===== config.mk =====
export PLATFORM = asap7
export DESIGN_NAME = commit_trace
export DESIGN_NICKNAME = d
export VERILOG_FILES = /design/src/rtl/commit_trace.sv
export SDC_FILE = /design/constraint.sdc
export NUM_CORES = 2
export LEC_CHECK = 0
export BUFFER_PORTS_ARGS = -buffer_cell BUFx3_ASAP7_75t_R
export CORE_MARGIN = 1.5
export CORE_UTILIZATION = 50
export CORNER = WC
export CTS_CLUSTER_DIAMETER = 5
export CTS_CLUSTER_SIZE = 24
export DETAILED_ROUTE_END_ITERATION = 12
export PLACE_DENSITY = 0.67
export RECOVER_POWER = 100
export SLEW_MARGIN = 20
export SYNTH_ARGS = -nofsm -noshare
export SYNTH_HDL_FRONTEND = slang
export SYNTH_SLANG_ARGS = --single-unit

===== constraint.sdc =====
# times in ps, capacitances in fF
create_clock -name clock -period 1240 [get_ports clock]
set_clock_uncertainty 15 [all_clocks]
set_input_delay 124 -clock clock [delete_from_list [all_inputs] [get_ports clock]]
set_output_delay 124 -clock clock [all_outputs]
set_load 0.5 [all_outputs]

===== src/rtl/commit_trace.sv =====
// commit_trace: captures execute-stage commit events (reg write, CSR write,
// store) into a show-ahead FIFO and streams them out over valid/ready.
// A store to the host mailbox latches its data, drains the FIFO, then halts.
//
// Ports:
//   clock, reset          system clock, synchronous active-high reset
//   evt_valid/kind/pc/addr/data/strb   commit event from execute stage
//   out_valid/ready/kind/pc/addr/data/strb   trace stream (head of FIFO)
//   overflow, drop_count  sticky drop flag, saturating drop counter
//   done, done_code       host mailbox write seen and its data
//   halted                done and FIFO drained; terminal until reset
module commit_trace #(
   parameter int unsigned DEPTH     = 16,
   parameter logic [31:0] HOST_ADDR = 32'h0
) (
   input  logic        clock,
   input  logic        reset,
   input  logic        evt_valid,
   input  logic [1:0]  evt_kind,
   input  logic [31:0] evt_pc,
   input  logic [31:0] evt_addr,
   input  logic [31:0] evt_data,
   input  logic [3:0]  evt_strb,
   output logic        out_valid,
   input  logic        out_ready,
   output logic [1:0]  out_kind,
   output logic [31:0] out_pc,
   output logic [31:0] out_addr,
   output logic [31:0] out_data,
   output logic [3:0]  out_strb,
   output logic        overflow,
   output logic [15:0] drop_count,
   output logic        done,
   output logic [31:0] done_code,
   output logic        halted
);

   localparam int unsigned PTR_W = $clog2(DEPTH);
   localparam int unsigned CNT_W = PTR_W + 1;

   typedef struct packed {
      logic [1:0]  kind;
      logic [31:0] pc;
      logic [31:0] addr;
      logic [31:0] data;
      logic [3:0]  strb;
   } rec_t;

   typedef enum logic [1:0] {
      RUN   = 2'd0,
      DRAIN = 2'd1,
      HALT  = 2'd2
   } state_t;

   state_t           state;
   rec_t             mem [DEPTH];
   rec_t             head;
   rec_t             head_nxt;
   rec_t             evt_rec;
   logic [PTR_W-1:0] rd_ptr;
   logic [PTR_W-1:0] wr_ptr;
   logic [PTR_W-1:0] rd_nxt;
   logic [CNT_W-1:0] count;
   logic [CNT_W-1:0] count_nxt;
   logic             qual;
   logic             host_hit;
   logic             pop;
   logic             push;
   logic             drop;

   // Push/pop/drop decisions and the next head record
   always_comb begin
      evt_rec   = '{kind: evt_kind, pc: evt_pc, addr: evt_addr,
                    data: evt_data, strb: evt_strb};
      qual      = evt_valid && (evt_kind != 2'd3) &&
                  ((evt_kind != 2'd2) || (evt_strb != 4'd0));
      host_hit  = (state == RUN) && qual && (evt_kind == 2'd2) &&
                  (evt_addr[31:2] == HOST_ADDR[31:2]);
      pop       = out_valid && out_ready;
      push      = (state == RUN) && qual &&
                  ((count != CNT_W'(DEPTH)) || pop);
      drop      = (state == RUN) && qual && !push;
      count_nxt = count + CNT_W'(push) - CNT_W'(pop);
      rd_nxt    = rd_ptr + PTR_W'(pop);
      head_nxt  = '0;
      // An entry written into a FIFO that is empty after this pop becomes
      // the head directly; storage is not yet written.
      if (count_nxt != '0) begin
         if (push && (count == CNT_W'(pop))) begin
            head_nxt = evt_rec;
         end else begin
            head_nxt = mem[rd_nxt];
         end
      end
   end

   // Entry storage (no reset needed; pointers define validity)
   always_ff @(posedge clock) begin
      if (!reset && push) begin
         mem[wr_ptr] <= evt_rec;
      end
   end

   // Control state, pointers, status and registered head
   always_ff @(posedge clock) begin
      if (reset) begin
         state      <= RUN;
         rd_ptr     <= '0;
         wr_ptr     <= '0;
         count      <= '0;
         out_valid  <= 1'b0;
         head       <= '0;
         overflow   <= 1'b0;
         drop_count <= '0;
         done       <= 1'b0;
         done_code  <= '0;
         halted     <= 1'b0;
      end else begin
         rd_ptr    <= rd_nxt;
         count     <= count_nxt;
         out_valid <= (count_nxt != '0);
         head      <= head_nxt;
         if (push) begin
            wr_ptr <= wr_ptr + PTR_W'(1);
         end
         if (drop) begin
            overflow <= 1'b1;
            if (drop_count != 16'hFFFF) begin
               drop_count <= drop_count + 16'd1;
            end
         end
         case (state)
            RUN: begin
               if (host_hit) begin
                  done      <= 1'b1;
                  done_code <= evt_data;
                  state     <= DRAIN;
               end
            end
            DRAIN: begin
               if ((count == '0) || ((count == CNT_W'(1)) && pop)) begin
                  state  <= HALT;
                  halted <= 1'b1;
               end
            end
            HALT: begin
               state <= HALT;
            end
            default: begin
               state <= RUN;
            end
         endcase
      end
   end

   assign out_kind = head.kind;
   assign out_pc   = head.pc;
   assign out_addr = head.addr;
   assign out_data = head.data;
   assign out_strb = head.strb;

endmodule


==> summary.txt <==
Critical path
  – Crit end category: register
  – Critical path class: register to register
  – WP data arrival: 1188 ps
  – Crit start category: register
  – Crit-path max FO: 24
  – CP Data Required Time: 1369 ps

Pwr
  – PD cells: 4030 mW/mm²
  – Sequential power share: 0.328
  – Clk pwr share: 0.447
  – Switching share of total power: 0.259
  – LEAKAGE: between 15000 and 20000 nW
  – Internal power: just over 0.004 W
  – Logic pwr share: 0.225
  – P_sw: 0.00142 W
  – Max VDD drop: between 2 and 2.5 mV

Finish
  – Reg area: between 500 and 600 µm²
  – Syn-to-layout area delta: 9.60%
  – Design Area, Final: around 0.0014 mm²
  – Diodes inserted: 0
  – Nets: 9078
  – Fraction of layout cells with a size suffix above 1: 0.370
  – Footprint of the multi-input gates: 620 µm²
  – Layout filler cell count: between 10000 and 15000

Detailed routing
  – DRC: 0
  – Post-DRT Antenna Nets: 0
  – Wirelength per Cell: 3.28 µm
  – Vias per cell: approximately 9
  – 1st-pass router iterations: 7
  – Final WL: ~32000 µm
  – Via count: a little under 90000
  – DRT iter0 DRCs: 1952

Timing
  – Worst slew margin: -0.755
  – Minimum clock period: 1060 ps
  – Final Max Tran Viols: approximately 1900
  – Final hold violation count: 0
  – RSZ-0062 raised after global routing: no
  – Slew @ Worst Pin: about 560 ps
  – Endpoints failing setup: 0
  – Post-route clock period utilization: 0.854
  – Sum Neg Setup Slack: 0 ps
  – Highest Clock Rate: 944 MHz

Clocking
  – Max H-tree Level: 4
  – Reg clk slew, reported paths: 20 ps
  – Clock Tree Buf Depth: 3
  – Root Buffer: BUFx16f
  – Worst skew pair latency: 171 ps
  – PostCTS Resize Cnt: 0
  – CTS tree: built
  – Num CTS Buffers: 226
  – Post-CTS setup repair buffer count: 0
  – # clock sinks: 1801

Worst hold path
  – Worst Hold Class: input pin to register

Global route
  – Number of global-route vias before repair: 76500
  – Largest net degree at the start of global routing: 86
  – Grt total ovfl: 0
  – First-pass GRT wire length: approximately 46000 µm
  – Global-route usage over all layers: 0.131

Yosys
  – Most frequent cell after synthesis: DFFHQNx1
  – Synth top area share: 0.423
  – #FFs+latches synth: 1801
  – Syn_nets: 9364
  – Cell area after synthesis: 0.00124 mm²
  – Syn. warnings: 1
  – Sequential fraction of the synthesis area: 0.423
  – Cell taking the most area after synthesis: DFFHQNx1
  – Count of different cell masters after synthesis: 42
  – Post-synth ARST share: 0
  – Synth top cells by count: 1801 x DFFHQNx1, 1389 x OA21x2, 1334 x NAND2x1
  – Cells after synthesis: between 9000 and 10000
  – Avg Cell Area, Syn: around 0.13 µm²
  – Post-synth top flop: DFFHQNx1
  – Dominant cells by area after synthesis: DFFHQNx1 42%, OA21x2 11%, NAND2x1 9.4%

Floorplanning
  – Die width: 52.8 µm
  – Starting density of the core: 0.502
  – Core ar.: 0.00247 mm²
  – Die height: approximately 53 µm
  – Top Ports: 260
  – FP Rows: 184
  – Die area: roughly 0.0028 mm²

Status
  – Outcome: finished with violations
  – Failing checks: max-slew violations

Place
  – IO Port Bufs: about 260
  – Area after DPL: 0.00121 mm²
  – Placer Congestion: 0.567
  – Dpl hpwl: between 15000 and 20000 µm

Flow run
  – Max-cap viol count: 0
## sequential cells by signal (all words and copies together) (netlist names)
signal and flops:
drop_count 16, out_valid 1, out_addr 32, overflow 1, count 5, state 2
out_pc 32, out_kind 2, out_data 32, done_code 32, wr_ptr 4, done 1
halted 1, out_strb 4, mem 1632, rd_ptr 4
## routing by layer
layer,up-vias,global-route usage,wire [µm]
M7,-,0,0
M6,0,0,11
M5,4,0.0173,583
M4,564,0.0315,3720
M3,6086,0.262,15000
M2,49200,0.330,12300
M1,31300,-,-
## layout make-up
type                       instances  area share
clock buffer                     313      0.0866
tap                              461     0.00988
sequential                      1801       0.386
clock inverter                   118      0.0172
timing repair buffer             576      0.0367
multi-input combinational       6134       0.456
inverter                         232     0.00750
## kinds of logic after synthesis
| logic type | count (synthesis) | share of synthesized area |
|---|---|---|
| AO/OA/AOI/OAI | 3295 | 0.297 |
| XOR/XNOR | 19 | 0.00247 |
| adder cells (fa/ha/maj) | 1 | 0.000164 |
| buffers and inverters | 1322 | 0.0772 |
| flip-flops | 1801 | 0.423 |
| AND/OR/NAND/NOR | 2819 | 0.200 |
## cells in the final DEF (no fill, tap or decap), drive strengths merged, types with 115 or more instances in the layout
master / count
OR2: 220
OR3: 115
OAI21: 165
AND3: 426
DFFHQN: 1801
INV: 305
AOI211: 278
BUF: 889
NAND2: 1334
NOR2: 411
AO21: 849
OA21: 1389
OA211: 274
AND2: 265
## what timing repair did
item                                   4_1_cts  5_1_grt
setup endpoints to repair                    0        0
hold buffers                               106        0
endpoints found under the hold margin     1534        0
## critical path, stage by stage, from the launching register on
cell and delay (ps):
DFFHQNx1 113, INVx1 74, AND2x2 47, OR4x1 75
AND3x1 57, OAI21x1 23, FAx1 64, INVx1 25
OR4x1 60, OA21x2 30, XNOR2x2 40, AND2x2 31
OR4x1 129, BUFx2 120, OA211x2 106
## per-stage QoR
stage | cells | util | power [W] | hold WS (ps) | setup WS, ps
final | 9635 | 0.550 | 0.00548 | 23.0 | 180
after global routing | 9635 | 0.550 | 0.00561 | 13.4 | 157
after CTS | 9605 | 0.550 | 0.00549 | 0.0979 | 266
after detailed placement | 9068 | 0.490 | 0.00306 | 65.0 | 203
after global placement | 9062 | 0.489 | 0.00305 | 64.2 | 199
after floorplan | 9257 | - | 0.00298 | 61.6 | 356
## final timing paths
path / from / endpoint / slack, ps / cells after the start
worst max-delay path: out_valid$_SDFF_PP0_ / out_addr[19]$_SDFF_PP0_ / 180 / 14
worst min-delay path: evt_pc[30] / mem[2][98]$_DFFE_PP_ / 23 / 3
worst max register to register: out_valid$_SDFF_PP0_ / out_addr[19]$_SDFF_PP0_ / 180 / 14
worst min register to register: done$_SDFFE_PP0P_ / done$_SDFFE_PP0P_ / 64 / 1
## power by group through the flow
stage / Combinational [W] / Sequential [W] / Clock, W
3_5_place_dp: 0.00122 / 0.00184 / 0
3_3_place_gp: 0.00121 / 0.00184 / 0
4_1_cts: 0.00123 / 0.00180 / 0.00246
5_1_grt: 0.00129 / 0.00181 / 0.00252
2_1_floorplan: 0.00117 / 0.00181 / 0
6_report: 0.00123 / 0.00180 / 0.00245
No activity file was read; power rests on OpenSTA's default activity.
